[src/rtl/key_matrix_scanner.sv]
// key_matrix_scanner
//   Scans a 4x4 push-button matrix one column at a time. It debounces every
//   key with its own counter and queues press/release events in a 4-deep FIFO.
//
// Ports
//   clk            system clock
//   reset_n        asynchronous active-low reset
//   col_strobe     one-hot column drive, active high
//   row_in         row return lines, active high, asynchronous to clk
//   key_code       FIFO head: key index = col*4 + row
//   key_pressed    FIFO head: 1 = press, 0 = release
//   key_valid      FIFO not empty
//   key_ready      consumer takes the head when key_valid is high
//   key_state      debounced level of all 16 keys
//   overflow       sticky flag: an event was dropped because the FIFO was full
//   clear_overflow clears overflow (a drop in the same cycle wins)
//
// FSM states
//   state    | meaning
//   ST_SCAN  | drive current column, wait for end of column slot
//   ST_UPD0  | debounce key col*4+0 against captured row 0
//   ST_UPD1  | debounce key col*4+1 against captured row 1
//   ST_UPD2  | debounce key col*4+2 against captured row 2
//   ST_UPD3  | debounce key col*4+3 against captured row 3, back to scan
module key_matrix_scanner #(
    parameter int CLK_RATE_HZ    = 390625,
    parameter int SCAN_RATE_HZ   = 1000,
    parameter int DEBOUNCE_SCANS = 4
) (
    input  logic        clk,
    input  logic        reset_n,
    output logic [3:0]  col_strobe,
    input  logic [3:0]  row_in,
    output logic [3:0]  key_code,
    output logic        key_pressed,
    output logic        key_valid,
    input  logic        key_ready,
    output logic [15:0] key_state,
    output logic        overflow,
    input  logic        clear_overflow
);
    localparam int TICK_DIV = CLK_RATE_HZ / (SCAN_RATE_HZ * 4);
    localparam int DIV_W    = (TICK_DIV > 2) ? $clog2(TICK_DIV) : 1;
    localparam int CNT_W    = (DEBOUNCE_SCANS > 1) ? $clog2(DEBOUNCE_SCANS + 1) : 1;
    localparam logic [DIV_W-1:0] DIV_LAST = DIV_W'(TICK_DIV - 1);
    localparam logic [CNT_W-1:0] CNT_TRIP = CNT_W'(DEBOUNCE_SCANS);

    typedef enum logic [2:0] {
        ST_SCAN = 3'd0,
        ST_UPD0 = 3'd1,
        ST_UPD1 = 3'd2,
        ST_UPD2 = 3'd3,
        ST_UPD3 = 3'd4
    } state_t;

    state_t                  state_q, state_d;
    logic [3:0]              row_meta_q, row_meta_d;
    logic [3:0]              row_sync_q, row_sync_d;
    logic [DIV_W-1:0]        div_q, div_d;
    logic [3:0]              col_strobe_q, col_strobe_d;
    logic [3:0]              sample_q, sample_d;
    logic [1:0]              col_idx_q, col_idx_d;
    logic [15:0]             key_state_q, key_state_d;
    logic [15:0][CNT_W-1:0]  cnt_q, cnt_d;
    logic [3:0][4:0]         fifo_mem_q, fifo_mem_d;
    logic [1:0]              wr_ptr_q, wr_ptr_d;
    logic [1:0]              rd_ptr_q, rd_ptr_d;
    logic [2:0]              fifo_cnt_q, fifo_cnt_d;
    logic                    key_valid_q, key_valid_d;
    logic                    overflow_q, overflow_d;

    logic                    tick;
    logic [1:0]              col_now;
    logic                    upd_en;
    logic [1:0]              upd_row;
    logic [3:0]              upd_key;
    logic                    upd_sample;
    logic [CNT_W-1:0]        upd_cnt_inc;
    logic                    ev_push;
    logic [4:0]              ev_data;
    logic                    pop;
    logic                    full;
    logic                    push_ok;
    logic                    drop;

    assign tick = (div_q == DIV_LAST);

    always_comb begin
        row_meta_d   = row_in;
        row_sync_d   = row_meta_q;
        div_d        = tick ? '0 : div_q + DIV_W'(1);
        col_strobe_d = col_strobe_q;
        state_d      = state_q;
        sample_d     = sample_q;
        col_idx_d    = col_idx_q;
        key_state_d  = key_state_q;
        cnt_d        = cnt_q;
        upd_en       = 1'b0;
        upd_row      = 2'd0;
        ev_push      = 1'b0;
        ev_data      = 5'd0;

        case (col_strobe_q)
            4'b0010: col_now = 2'd1;
            4'b0100: col_now = 2'd2;
            4'b1000: col_now = 2'd3;
            default: col_now = 2'd0;
        endcase

        // Column rotation is tied to the divider alone so every column gets
        // exactly TICK_DIV cycles regardless of FSM activity.
        if (tick) begin
            col_strobe_d = {col_strobe_q[2:0], col_strobe_q[3]};
        end

        case (state_q)
            ST_SCAN: begin
                if (tick) begin
                    sample_d  = row_sync_q;
                    col_idx_d = col_now;
                    state_d   = ST_UPD0;
                end
            end
            ST_UPD0: begin upd_en = 1'b1; upd_row = 2'd0; state_d = ST_UPD1; end
            ST_UPD1: begin upd_en = 1'b1; upd_row = 2'd1; state_d = ST_UPD2; end
            ST_UPD2: begin upd_en = 1'b1; upd_row = 2'd2; state_d = ST_UPD3; end
            ST_UPD3: begin upd_en = 1'b1; upd_row = 2'd3; state_d = ST_SCAN; end
            default: state_d = ST_SCAN;
        endcase

        upd_key     = {col_idx_q, upd_row};
        upd_sample  = sample_q[upd_row];
        upd_cnt_inc = cnt_q[upd_key] + CNT_W'(1);

        if (upd_en) begin
            if (upd_sample == key_state_q[upd_key]) begin
                cnt_d[upd_key] = '0;
            end else if (upd_cnt_inc == CNT_TRIP) begin
                key_state_d[upd_key] = upd_sample;
                cnt_d[upd_key]       = '0;
                ev_push              = 1'b1;
                ev_data              = {upd_sample, upd_key};
            end else begin
                cnt_d[upd_key] = upd_cnt_inc;
            end
        end

        // A pop frees the slot being written, so a full FIFO still accepts
        // a push in the same cycle.
        pop     = key_valid_q & key_ready;
        full    = (fifo_cnt_q == 3'd4);
        push_ok = ev_push & (~full | pop);
        drop    = ev_push & full & ~pop;

        fifo_mem_d = fifo_mem_q;
        if (push_ok) begin
            fifo_mem_d[wr_ptr_q] = ev_data;
        end
        wr_ptr_d = push_ok ? wr_ptr_q + 2'd1 : wr_ptr_q;
        rd_ptr_d = pop ? rd_ptr_q + 2'd1 : rd_ptr_q;

        case ({push_ok, pop})
            2'b10:   fifo_cnt_d = fifo_cnt_q + 3'd1;
            2'b01:   fifo_cnt_d = fifo_cnt_q - 3'd1;
            default: fifo_cnt_d = fifo_cnt_q;
        endcase
        key_valid_d = (fifo_cnt_d != 3'd0);

        if (drop) begin
            overflow_d = 1'b1;
        end else if (clear_overflow) begin
            overflow_d = 1'b0;
        end else begin
            overflow_d = overflow_q;
        end
    end

    always_ff @(posedge clk or negedge reset_n) begin
        if (!reset_n) begin
            state_q      <= ST_SCAN;
            row_meta_q   <= '0;
            row_sync_q   <= '0;
            div_q        <= '0;
            col_strobe_q <= 4'b0001;
            sample_q     <= '0;
            col_idx_q    <= '0;
            key_state_q  <= '0;
            cnt_q        <= '0;
            fifo_mem_q   <= '0;
            wr_ptr_q     <= '0;
            rd_ptr_q     <= '0;
            fifo_cnt_q   <= '0;
            key_valid_q  <= 1'b0;
            overflow_q   <= 1'b0;
        end else begin
            state_q      <= state_d;
            row_meta_q   <= row_meta_d;
            row_sync_q   <= row_sync_d;
            div_q        <= div_d;
            col_strobe_q <= col_strobe_d;
            sample_q     <= sample_d;
            col_idx_q    <= col_idx_d;
            key_state_q  <= key_state_d;
            cnt_q        <= cnt_d;
            fifo_mem_q   <= fifo_mem_d;
            wr_ptr_q     <= wr_ptr_d;
            rd_ptr_q     <= rd_ptr_d;
            fifo_cnt_q   <= fifo_cnt_d;
            key_valid_q  <= key_valid_d;
            overflow_q   <= overflow_d;
        end
    end

    // The four update cycles must finish before the next column capture.
    always_ff @(posedge clk) begin
        assert (TICK_DIV >= 8) else $error("key_matrix_scanner: TICK_DIV must be at least 8");
        assert (DEBOUNCE_SCANS >= 1) else $error("key_matrix_scanner: DEBOUNCE_SCANS must be at least 1");
    end

    assign col_strobe  = col_strobe_q;
    assign key_code    = fifo_mem_q[rd_ptr_q][3:0];
    assign key_pressed = fifo_mem_q[rd_ptr_q][4];
    assign key_valid   = key_valid_q;
    assign key_state   = key_state_q;
    assign overflow    = overflow_q;

endmodule

[config.mk]
export PLATFORM = ihp-sg13g2
export DESIGN_NAME = key_matrix_scanner
export DESIGN_NICKNAME = d
export VERILOG_FILES = /design/src/rtl/key_matrix_scanner.sv
export SDC_FILE = /design/constraint.sdc
export NUM_CORES = 1
export LEC_CHECK = 0
export BUFFER_PORTS_ARGS = -buffer_cell sg13g2_buf_2
export CAP_MARGIN = 20
export CORE_ASPECT_RATIO = 0.7
export CORE_UTILIZATION = 55
export CTS_CLUSTER_DIAMETER = 100
export DETAILED_ROUTE_END_ITERATION = 8
export GPL_TIMING_DRIVEN = 0
export PLACE_DENSITY_LB_ADDON = 0.2
export SYNTH_ARGS = -nofsm -noshare
export SYNTH_HDL_FRONTEND = slang
export SYNTH_SLANG_ARGS = --single-unit
[constraint.sdc]
create_clock -name clk -period 2.4 [get_ports clk]
set_input_delay 0.12 -clock clk [delete_from_list [all_inputs] [get_ports clk]]
set_output_delay 0.12 -clock clk [all_outputs]
set_load 0.005 [all_outputs]
After elaboration in Yosys (flattened, before gate mapping):

Index checks and enable logic that the tools add are counted.

* flip-flop bits (word level): 121
* output and inout bits: 27
* logic and storage cells: 111

* $add $sub $neg: 6
* $lt $le $gt $ge: 6
* equal/unequal tests: 14
* muxes and demuxes: 34
* bitwise logic cells: 10
* reductions and logical operators: 8

Operators by type and width (number)
* 48-bit two-way mux: 2
* 48-bit AND: 1
* 48-bit bitwise mux: 1
* 48-bit NOT: 1
* 5-bit two-way mux: 5
* 20-bit bitwise mux: 1
* 16-bit bitwise mux: 1
* 3-bit binary-select mux with 4-bit select: 1
* 3-bit demux with 4-bit select: 1
* 2-bit one-hot mux with 3 select lines: 2
* 3-bit one-hot mux with 4 select lines: 1
* 5-bit binary-select mux with 2-bit select: 1
* 5-bit demux with 2-bit select: 1
* 3-bit equality test, second input constant: 3
* 2-bit by 3-bit < comparator with 1-bit output, second input constant: 3
* 1-bit two-way mux: 9
* 3-bit two-way mux: 3
* 7-bit by 1-bit adder with 7-bit output, second input constant: 1
* 7-bit equality test, second input constant: 1
* 7-bit two-way mux: 1
* 3-bit by 1-bit adder with 3-bit output, second input constant: 2
* 3-bit by 2-bit equality test with 1-bit output, second input constant: 2
* 3-bit one-hot mux with 2 select lines: 1
* 4-bit by 5-bit < comparator with 1-bit output, second input constant: 1
* other kinds (25): 32

Longest topological paths before layout:

Gate-level depths: netlist of the first run.

* depth in word-level cells: 13
* mapped depth: 12
* gate-level depth less buffers: 7

Worst setup path after synthesis of the first run:

No wires, ideal clock.

* path type: flip-flop to flip-flop
* start: reg state_q[0]
* end: reg fifo_mem_q[11] (netlist name)
* setup time: 122 ps
* arrival: 1646 ps
* data required time: 2278 ps
* slack: 631 ps
* stages on the path, launching flop included: 12
* path buffers: 4
* path through: dfrbpq_1 > buf_8 > nor2_2 > a21oi_2 > buf_4 > buf_8 > a221oi_1 > or4_1 > nand4_1 > buf_4 > nor4_2 > mux2_1

* word-level cells in the longest chain between the ends: 10

Ends and longest elaborated chain
* start: declaration: line 56 `state_t state_q, state_d;`
* start signal: assignment: line 196 `state_q <= state_d;`
* 3-bit equality test / 3-bit by 2-bit equality test with 1-bit output (equally long branches): line 116 `case (state_q)`
* 2-bit one-hot mux with 3 select lines: line 116
* 3-bit binary-select mux with 4-bit select: line 133 `upd_cnt_inc = cnt_q[upd_key] + CNT_W'(1);`
* 3-bit two-way mux (not written as such): line 133
* 3-bit by 1-bit adder with 3-bit output: line 133
* 3-bit equality test: line 138 `end else if (upd_cnt_inc == CNT_TRIP) begin`
* 5-bit two-way mux / 1-bit two-way mux (equally long branches): line 138
* 5-bit two-way mux / 1-bit two-way mux (equally long branches): line 136 `if (upd_sample == key_state_q[upd_key]) begin`
* 5-bit two-way mux / 1-bit two-way mux (equally long branches): line 135 `if (upd_en) begin`
* 20-bit bitwise mux / 1-bit AND (equally long branches): line 157, 152
* end signal: assignment: line 205 `fifo_mem_q <= fifo_mem_d;`
* end: declaration: line 65 `logic [3:0][4:0] fifo_mem_q, fifo_mem_d;`

Several ways; a longest one is shown, not always the timed one. The select of a mux whose other input is x is not followed.
A chain may end at the register's enable or synchronous reset.

Worst setup path after layout of the first run:

* start: reg state_q[2]
* end: reg fifo_mem_q[19] (netlist name)

The elaborated chain is that of the path after synthesis.

==> results of run 1 <==
-- power by group through the flow --
stage	registers (uW)	clock network, uW	logic, uW
2_1_floorplan	2820	0	199
3_3_place_gp	2820	0	255
3_5_place_dp	2820	0	278
4_1_cts	2800	2770	284
5_1_grt	2800	2880	307
6_report	2800	2770	287
-- worst min-delay path by stage --
stage                                    to  slack [ns]
finish              rd_ptr_q[0]$_DFFE_PN0P_        0.09
floorplan           row_meta_q[0]$_DFF_PN0_        0.15
global route        rd_ptr_q[0]$_DFFE_PN0P_        0.08
detailed placement  row_sync_q[1]$_DFF_PN0_        0.18
CTS                 rd_ptr_q[0]$_DFFE_PN0P_        0.06
global placement    row_sync_q[1]$_DFF_PN0_        0.19
-- layout make-up --
class                      instances  area share (%)
multi-input combinational        346           32.48
inverter                          48           1.910
sequential                       121           43.03
clock buffer                      49           10.92
timing repair buffer             117           7.903
clock inverter                     7          0.2766
buffer                            45           3.477
-- state kept, by name, indices dropped and copies added, names as in the netlist, 2 cells and up --
signal / cells
col_strobe: 4
col_idx_q: 2
fifo_cnt_q: 3
key_state: 16
wr_ptr_q: 2
fifo_mem_q: 20
row_sync_q: 4
state_q: 3
row_meta_q: 4
rd_ptr_q: 2
cnt_q: 48
sample_q: 4
div_q: 7
-- layer usage --
layer	vias up	GRT usage [%]
Metal1	2428	-
Metal2	2319	23.03
Metal3	188	18.26
Metal4	11	0.2134
Metal5	-	0
-- cell usage in the layout, fill, tap and decap left out, types with 2 or more instances in the layout --
| cell | synthesis | final |
|---|---|---|
| and3_1 | 6 | 6 |
| nand2b_1 | 5 | 5 |
| o21ai_1 | 58 | 58 |
| or3_1 | 5 | 5 |
| or4_1 | 5 | 5 |
| nor2_2 | 1 | 4 |
| nor4_1 | 9 | 6 |
| nor2_1 | 20 | 17 |
| buf_1 | 24 | 74 |
| nor2b_1 | 6 | 5 |
| dfrbpq_1 | 121 | 121 |
| buf_4 | 4 | 12 |
| nand4_1 | 19 | 19 |
| buf_8 | 6 | 42 |
| a221oi_1 | 15 | 15 |
| nand3_1 | 14 | 14 |
| a21o_1 | 3 | 3 |
| nor3_1 | 13 | 13 |
| xor2_1 | 2 | 2 |
| mux2_1 | 73 | 72 |
| xnor2_1 | 15 | 15 |
| and2_1 | 7 | 7 |
| buf_2 | 12 | 62 |
| inv_1 | 47 | 54 |
| dlygate4sd3_1 | 0 | 5 |
| buf_16 | 0 | 16 |
| mux4_1 | 9 | 9 |
| or2_1 | 2 | 2 |
| a21oi_1 | 6 | 5 |
| nand3b_1 | 14 | 14 |
| nand2_1 | 29 | 29 |
| nor4_2 | 5 | 8 |
| a21oi_2 | 1 | 2 |
-- critical path: cells and delay by family (launching register included) --
kind,cells,cell delay [ns]
compound gates,2,0.39
mux,1,0.15
buf+inv,8,0.87
flops,1,0.19
simple gates,4,0.67
-- per-stage QoR --
step           TNS (ns)  std cells  utilization, %  cell area, um2
3_3_place_gp          0        595           57.42           11400
2_1_floorplan         0        561               -           11090
3_5_place_dp     -28.50        646           59.28           11770
5_1_grt         -0.2425        733           69.38           13770
4_1_cts               0        725           68.55           13610
6_report              0        733           69.38           13770
-- logic make-up (layout without fill, tap and decap cells) --
family,after synthesis,count (layout),share of synthesized area [%]
muxes,82,82,15.03
and+or+nand+nor,163,163,14.80
AOI/OAI and AO/OA,84,84,7.770
xor gates and xnor gates,17,17,2.225
DFF,121,121,53.44
buffers and inverters,94,266,6.723
-- what timing repair did --
item	4_1_cts	5_1_grt
hold buffers	5	0
setup buffers	18	9
pin swaps	12	8
resized for setup	18	22
hold endpoints to repair	5	0
endpoints found under the setup margin	91	63
==> impl_metrics.yaml, run 1 <==
outcome:
  status: "finished with violations"
  failed_checks: "fanout limit"
routing:
  routedWlPerCell_um: 32.61
  remaining_drc_errors: 0
  via_per_inst: 6.748
  dr.pass1.iters: 4
  wl_metal4_um: 1010
  route.layer.metal2.wl_um: 11130
  drt-initial-drc-count: 271
  metal3_wirelength_um: 11680
  final_antenna_net_count: 0
  vias: 4946
  topRoutingLayerUsed: "Metal5"
  postRouteWirelength_um: 23910
synth:
  yosys_warnings: 1
  netlist.area_leader.share_pct: 53.44
  synth_area_leaders: "dfrbpq_1 53%, mux2_1 12%, o21ai_1 4.7%"
  synthFlopType: "dfrbpq_1"
  syn-cell-area_mm2: 0.01109
  post_synth_inst_count: 561
  synthesized_nets: 569
  synth-seq-area-share_pct: 53.44
  synth_top_cell_by_area: "dfrbpq_1"
  yosys.cell_count.top_type: "dfrbpq_1"
  yosysUniqueCellTypes: 35
  synthTopCellsByCount: "121 x dfrbpq_1, 73 x mux2_1, 58 x o21ai_1"
  yosys_register_bits: 121
  synth_area_per_cell_um2: 19.77
sta:
  max_fanout_violation_count: 1
  maxClockFrequency_mhz: 421.9
  max_slew_violation_total_from_the_final_report: 0
  finalHoldWorstSlack_ns: 0.09057
  setup_viol: 0
  final.setup_skew_ns: 0.004606
  final_hold_viol_count: 0
  timing.slew.headroom_pct: 78.17
  post-route-period-util_pct: 98.75
  timing.final.ws_setup_ns: 0.02996
  finalCriticalPeriod_ns: 2.370
  tightestPinTransition_ns: 0.5473
floorplan:
  die-area_mm2: 0.03149
  top_level_ports: 35
  number_of_well_taps: 0
  chipWidth_um: 204.7
  floorplan.rows: 31
  chipHeight_um: 153.8
  placeableCoreArea_mm2: 0.01986
  start_util_pct: 55.86
clocking:
  htree_num_levels: 5
  clkSinkCount: 121
  clockRootBuffer: "buf_8"
  worstSkewPairLatency_ns: 0.36
  cts_made_buffers: 49
  cts.reportedPaths.clkPinSlew_ns: 0.02
  max-clock-path-buffers: 3
  tritoncts: "done"
critical_path:
  setup.worst_path.end: "fifo_mem_q[19]$_DFFE_PN0P_"
  path_cells: "buf_8 > buf_4 > nand2b_1 > buf_4 > buf_8 > buf_4 > o21ai_1 > a221oi_1 > or4_1 > nand4_1 > buf_4 > buf_1 > or4_1 > buf_2 > mux2_1"
  ff2ff_path_depth: 15
  critPathMaxStageDelay_ns: 0.30
  worstSetupStartpointType: "flop"
  critical-path-slowest-cell: "a221oi_1"
  regToRegSetupSlack_ns: 0.03
  worst_r2r_endpoint: "fifo_mem_q[19]$_DFFE_PN0P_"
  startpoint_of_the_most_critical_register_to_register_path: "state_q[2]$_DFFE_PN0P_"
  worst_ep_required_time_ns: 2.64
  arrival_time_of_the_worst_setup_path_ns: 2.61
  crit_top_cell: "buf_4"
  path_max_fanout: 8
  setup.worst_path.class: "flop to flop"
  setup.worst_path.end_class: "flop"
  cp-startpoint: "state_q[2]$_DFFE_PN0P_"
run:
  cap_viol_max_count: 0
global_routing:
  grt_antenna_before_repair: 0
  via_count_of_the_first_global_routing_pass: 5153
  global_route.overflow_total: 0
  grt_pass1_wl_um: 36270
  overall_routing_resource_usage_pct: 10.27
  maximum_number_of_pins_on_one_net_before_global_route_repair: 17
min_path:
  path_category_of_the_worst_min_delay_check: "primary input to flop"
  worst_hold_startpoint: "key_ready"
  hold_path_depth: 3
place:
  placement.io_buffers: 34
  dp_hpwl_um: 17000
  place_worst_setup_slack_ns: -0.5822
  place_congestion: 0.4794
power_and_ir_drop:
  cellPowerDensity_mw_per_mm2: 425.2
  power.share.clock_pct: 47.3
  worst_ir_drop_vdd_uv: 4514
  netSwitchingPower_uw: 942.6
  seqPwrFrac_pct: 47.8
  p_leak_uw: 0.4937
  switching_share_pct: 16.09
  post-layout-total-power_uw: 5857
  cell_internal_pwr_uw: 4914
  comb_power_share_pct: 4.9
cells_and_area:
  multi_input_area_mm2: 0.004474
  final_layout_size_suffix_gt1_share_pct: 20.60
  area_growth_pct: 24.19
  fillers: 854
  diodes: 0
  final-seq-area_mm2: 0.005928
  design.final.nets: 736
Power figures use the tool's default switching activity.
==> inputs of run 2 (changes only) <==
--- a/config.mk
+++ b/config.mk
@@ -8,7 +8,7 @@
 export BUFFER_PORTS_ARGS = -buffer_cell sg13g2_buf_2
 export CAP_MARGIN = 20
 export CORE_ASPECT_RATIO = 0.7
-export CORE_UTILIZATION = 55
+export CORE_UTILIZATION = 59
 export CTS_CLUSTER_DIAMETER = 100
 export DETAILED_ROUTE_END_ITERATION = 8
 export GPL_TIMING_DRIVEN = 0
==> run 2 against run 1 <==
  * The flow still finishes with violations (fanout limit)
  * Count of clock-buffer cells in the layout did not move
  * Fmax rose by 0.12%
  * Die area fell by 5.4%
  * Critical path depth did not move
  * Worst setup slack improved by 0.0029 ns
  * Utilization rose by 7.1 points
  * Via count rose by 1.1%
  * Routed wire length fell by 1.4%
  * Non-clock buffer count fell by 9
  * Global-route usage rose by 0.63 points
  * Hold slack improved by 0.0026 ns
==> impl_metrics.yaml, run 2 (synthesis gave the netlist of run 1 again) <==
outcome:
  status: "finished with violations"
  failed_checks: "fanout limit"
routing:
  via_per_inst: 6.906
  drt-initial-drc-count: 423
  dr.pass1.iters: 6
  remaining_drc_errors: 0
  postRouteWirelength_um: 23570
  routedWlPerCell_um: 32.55
  final_antenna_net_count: 0
  vias: 5000
cells_and_area:
  post-route-cell-area_mm2: 0.01369
  most-common-layout-cells: "121 x dfrbpq_1, 73 x buf_1, 73 x mux2_1"
  layout.cells.most_common: "dfrbpq_1"
  utilization_pct: 76.52
  final-instance-count-excl-fill: 724
  number_of_flip_flops_under_the_largest_register_name: 48
  diodes: 0
  area_growth_pct: 23.43
  largest_register: "cnt_q"
  design.final.nets: 727
  final_layout_size_suffix_gt1_share_pct: 19.20
sta:
  post-route-period-util_pct: 98.63
  max_slew_violation_total_from_the_final_report: 0
  timing.final.ws_setup_ns: 0.03285
  max_fanout_violation_count: 1
  tightestPinTransition_ns: 0.6062
  finalCriticalPeriod_ns: 2.367
  final_hold_viol_count: 0
  timing.slew.headroom_pct: 75.82
  finalHoldWorstSlack_ns: 0.09315
  setup_viol: 0
  maxClockFrequency_mhz: 422.4
  final.setup_skew_ns: 0.007317
floorplan:
  floorplan.rows: 29
  chipWidth_um: 198.9
  number_of_well_taps: 0
  placeableCoreArea_mm2: 0.01789
  start_util_pct: 62.00
  top_level_ports: 35
  die-area_mm2: 0.02977
  chipHeight_um: 149.7
global_routing:
  via_count_of_the_first_global_routing_pass: 5215
  metal3_usage_pct: 18.05
  overall_routing_resource_usage_pct: 10.90
  highest_utilization_routing_layer_at_the_global_route_stage: "Metal2"
  grt_pass1_wl_um: 36460
  grt_antenna_before_repair: 0
  globalRoutemetal2Util_pct: 26.12
  maximum_number_of_pins_on_one_net_before_global_route_repair: 17
  grt_use_metal4_pct: 0.3197
  global_route.overflow_total: 0
clocking:
  cts.reportedPaths.clkPinSlew_ns: 0.02
  tritoncts: "done"
  clkSinkCount: 121
  cts_made_buffers: 49
  worstSkewPairLatency_ns: 0.37
  htree_num_levels: 5
  max-clock-path-buffers: 3
  clockRootBuffer: "buf_8"
place:
  dp_hpwl_um: 17020
  place_worst_setup_slack_ns: -0.4951
  place_congestion: 0.4941
  placement.io_buffers: 34
  dp.cells: 646
  place_area_mm2: 0.01177
power_and_ir_drop:
  comb_power_share_pct: 4.7
  netSwitchingPower_uw: 928.4
  switching_share_pct: 15.89
  p_leak_uw: 0.3776
  power.share.clock_pct: 47.4
  worst_ir_drop_vdd_uv: 5174
  seqPwrFrac_pct: 47.9
  cell_internal_pwr_uw: 4913
  cellPowerDensity_mw_per_mm2: 426.8
critical_path:
  setup.worst_path.class: "flop to flop"
  worstSetupStartpointType: "flop"
  setup.worst_path.end_class: "flop"
  worst_ep_required_time_ns: 2.64
  arrival_time_of_the_worst_setup_path_ns: 2.61
  path_max_fanout: 8
min_path:
  path_category_of_the_worst_min_delay_check: "primary input to flop"
run:
  cap_viol_max_count: 0
[run 2: power by group through the flow]
stage / sequential (uW) / clock, uW / combinational, uW
after global routing: 2800 / 2880 / 300
after detailed placement: 2820 / 0 / 269
after CTS: 2800 / 2770 / 275
final: 2800 / 2770 / 277
after floorplan: 2820 / 0 / 199
after global placement: 2820 / 0 / 254
[run 2: area by class of cell]
cell class / instances / area (um2)
Timing Repair Buffer: 108 / 1022
Clock buffer: 49 / 1504
Inverter: 48 / 263.1
Clock inverter: 7 / 38.10
Buffer: 45 / 482.6
Fill cell: 688 / 4200
Multi-Input combinational cell: 346 / 4453
Sequential cell: 121 / 5928
[run 2: per-stage QoR]
step | setup TNS (ns) | power (uW)
after floorplan | 0 | 3015
after global placement | 0 | 3076
after detailed placement | -23.38 | 3087
after CTS | 0 | 5843
after global routing | -0.2287 | 5980
final | 0 | 5842
[run 2: critical path, cell delays in order, from the launching register on]
cell and delay [ns]:
dfrbpq_1 0.18, buf_8 0.09, buf_4 0.09, buf_2 0.14
inv_2 0.09, buf_2 0.10, buf_1 0.19, a221oi_1 0.18
nor4_2 0.24, buf_1 0.14, nand4_1 0.13, buf_4 0.14
buf_8 0.08, nor4_2 0.17, buf_8 0.13, mux2_1 0.16
[run 2: worst paths after layout]
path | startpoint | endpoint | slack [ns] | cells past startpoint
worst min-delay path | key_ready | rd_ptr_q[0]$_DFFE_PN0P_ | 0.09 | 3
min in group asynchronous | reset_n | cnt_q[20]$_DFFE_PN0P_ | 0.10 | 2
worst min register to register | row_meta_q[2]$_DFF_PN0_ | row_sync_q[2]$_DFF_PN0_ | 0.19 | 0
max in group asynchronous | reset_n | cnt_q[37]$_DFFE_PN0P_ | 1.53 | 5
worst max register to register | state_q[0]$_DFFE_PN0P_ | fifo_mem_q[1]$_DFFE_PN0P_ | 0.03 | 15
worst max-delay path | state_q[0]$_DFFE_PN0P_ | fifo_mem_q[1]$_DFFE_PN0P_ | 0.03 | 15
[run 2: what timing repair did]
action                                  in CTS  in global routing
hold buffers                                 5                  0
pin swaps                                   10                  9
endpoints found under the setup margin      91                 57
setup buffers                               12                  6
endpoints found under the hold margin        5                  0
resized for setup                           11                 17
[run 2: metal layers]
layer	up-vias	wire length [um]	part of all wire, %
Metal5	-	92	0.39
Metal2	2375	11400	48
Metal3	187	11050	47
Metal4	14	1028	4.4
Metal1	2424	-	-
==> inputs of run 3 (changes only) <==
--- a/config.mk
+++ b/config.mk
@@ -8,7 +8,8 @@
 export BUFFER_PORTS_ARGS = -buffer_cell sg13g2_buf_2
 export CAP_MARGIN = 20
 export CORE_ASPECT_RATIO = 0.7
-export CORE_UTILIZATION = 59
+export CORE_UTILIZATION = 55
+export CTS_BUF_LIST = sg13g2_buf_8
 export CTS_CLUSTER_DIAMETER = 100
 export DETAILED_ROUTE_END_ITERATION = 8
 export GPL_TIMING_DRIVEN = 0
==> run 3 against run 2 <==
  * Critical path type unchanged
  * Largest power group unchanged
  * Count of clock-buffer cells in the layout did not move
  * Via count shrank 1.8%
  * Sequential power barely moved
  * Sequential cell count did not move
  * Global-route usage is 0.84 points lower
  * The flow still finishes with violations (fanout limit)
  * Non-clock buffer count up 5
  * Combinational power grew 4%
  * Die area grew 5.8%
  * Total power decreased by 9.4%
  * Critical path depth shrank 1
  * Utilization shrank 9.2 points
==> impl_metrics.yaml, run 3 (synthesis gave the netlist of run 1 again) <==
outcome:
  status: "finished with violations"
  failed_checks: "fanout limit"
cells_and_area:
  diodes: 0
  most-common-layout-cells: "121 x dfrbpq_1, 73 x buf_1, 72 x mux2_1"
  area_growth_pct: 20.55
  layout.cells.most_common: "dfrbpq_1"
  post-route-cell-area_mm2: 0.01337
  largest_register: "cnt_q"
  design.final.nets: 732
  number_of_flip_flops_under_the_largest_register_name: 48
  final_layout_size_suffix_gt1_share_pct: 20.44
global_routing:
  global_route.overflow_total: 0
  grt_pass1_wl_um: 35830
  overall_routing_resource_usage_pct: 10.06
  grt_antenna_before_repair: 0
  via_count_of_the_first_global_routing_pass: 5114
  maximum_number_of_pins_on_one_net_before_global_route_repair: 17
routing:
  drt-initial-drc-count: 289
  postRouteWirelength_um: 23370
  via_per_inst: 6.734
  routedWlPerCell_um: 32.06
  vias: 4909
  remaining_drc_errors: 0
  dr.pass1.iters: 4
  final_antenna_net_count: 0
critical_path:
  critPathMaxStageDelay_ns: 0.27
  critical_path.n_buffers_inverters: 10
  path_cells: "buf_8 > buf_4 > buf_2 > buf_2 > buf_1 > buf_2 > mux2_2 > xnor2_1 > buf_2 > buf_2 > buf_1 > buf_2 > nor3_1 > o21ai_1"
  critical-path-slowest-cell: "mux2_2"
  setup.worst_path.end_class: "flop"
  crit_top_cell: "buf_2"
  worstSetupStartpointType: "flop"
  arrival_time_of_the_worst_setup_path_ns: 2.44
  crit_family: "buffers and inverters"
  setup.worst_path.class: "flop to flop"
  worst_ep_required_time_ns: 2.54
  path_max_fanout: 8
power_and_ir_drop:
  p_leak_uw: 0.5016
  worst_ir_drop_vdd_uv: 7778
  seqPwrFrac_pct: 52.8
  netSwitchingPower_uw: 863.8
  comb_power_share_pct: 5.4
  cell_internal_pwr_uw: 4431
  switching_share_pct: 16.31
  cellPowerDensity_mw_per_mm2: 396.0
  power.share.clock_pct: 41.7
sta:
  max_fanout_violation_count: 1
  post-route-period-util_pct: 95.67
  timing.slew.headroom_pct: 78.40
  setup_viol: 0
  timing.final.ws_setup_ns: 0.1040
  maxClockFrequency_mhz: 435.5
  max_slew_violation_total_from_the_final_report: 0
  tightestPinTransition_ns: 0.5416
  rsz_0062_raised_after_global_routing: "no"
  final_hold_viol_count: 0
  final.setup_skew_ns: 0.007243
  finalCriticalPeriod_ns: 2.296
place:
  place_area_mm2: 0.01177
  dp_hpwl_um: 17000
  placement.io_buffers: 34
  place_worst_setup_slack_ns: -0.5822
  place_congestion: 0.4794
floorplan:
  placeableCoreArea_mm2: 0.01986
  start_util_pct: 55.86
  chipHeight_um: 153.8
  number_of_well_taps: 0
  die-area_mm2: 0.03149
  floorplan.rows: 31
  chipWidth_um: 204.7
  top_level_ports: 35
clocking:
  worstSkewPairLatency_ns: 0.30
  clockRootBuffer: "buf_8"
  htree_num_levels: 5
  clkSinkCount: 121
  max-clock-path-buffers: 3
  tritoncts: "done"
  cts.reportedPaths.clkPinSlew_ns: 0.02
  cts_made_buffers: 49
min_path:
  path_category_of_the_worst_min_delay_check: "primary input to flop"
run:
  cap_viol_max_count: 0
## run 3: repair_timing
item                                    in CTS  in global routing
setup buffers                               16                  8
hold endpoints to repair                     4                  0
pin swaps                                   12                  5
hold buffers                                 4                  0
endpoints found under the setup margin      91                 61
resized for setup                           16                 20
## run 3: routing by layer
metal | wire [um] | vias up | global-route usage, %
Metal1 | - | 2419 | -
Metal2 | 11050 | 2359 | 22.39
Metal3 | 11650 | 129 | 18.10
Metal4 | 605 | 2 | 0
Metal5 | 58 | - | 0.08921
## run 3: path summary, 6_finish.rpt
path,startpoint,endpoint,slack [ns],cells after the start
max,state_q[2]$_DFFE_PN0P_,key_state[11]$_DFFE_PN0P_,0.10,14
min,clear_overflow,overflow$_DFFE_PN0P_,0.02,3
min reg2reg,row_meta_q[3]$_DFF_PN0_,row_sync_q[3]$_DFF_PN0_,0.19,0
max reg2reg,state_q[2]$_DFFE_PN0P_,key_state[11]$_DFFE_PN0P_,0.10,14
min in group asynchronous,reset_n,cnt_q[2]$_DFFE_PN0P_,0.37,3
max in group asynchronous,reset_n,cnt_q[16]$_DFFE_PN0P_,1.47,5
## run 3: worst register-to-register path: stages (launching register included)
cell and delay, ns:
dfrbpq_1 0.19, buf_8 0.08, buf_4 0.12, buf_2 0.13, buf_2 0.16, buf_1 0.14
buf_2 0.17, mux2_2 0.27, xnor2_1 0.10, buf_2 0.10, buf_2 0.15, buf_1 0.14
buf_2 0.17, nor3_1 0.07, o21ai_1 0.15
## run 3: power groups by stage
stage / combinational, uW / sequential, uW / clock, uW
floorplan: 199 / 2820 / 0
global placement: 255 / 2820 / 0
detailed placement: 278 / 2820 / 0
CTS: 284 / 2800 / 2210
global route: 309 / 2800 / 2310
finish: 288 / 2800 / 2210
## run 3: area by class of cell
| class | instances | area [um2] |
|---|---|---|
| buffer | 45 | 479.0 |
| clock inverter | 7 | 38.10 |
| clock buffer | 49 | 1156 |
| inverter | 48 | 263.1 |
| fill | 907 | 6485 |
| timing repair buffer | 113 | 1036 |
| multi-input combinational | 346 | 4471 |
| sequential | 121 | 5928 |
## run 3: metrics by stage
step / hold slack [ns] / TNS [ns] / std cells / utilization [%] / power (uW)
after floorplan: 0.1522 / 0 / 561 / - / 3015
final: 0.01793 / 0 / 729 / 67.34 / 5295
after detailed placement: 0.1848 / -28.50 / 646 / 59.28 / 3095
after global routing: 0.01133 / 0 / 729 / 67.34 / 5421
after CTS: 0.003352 / 0 / 722 / 66.57 / 5287
after global placement: 0.1851 / 0 / 595 / 57.42 / 3078
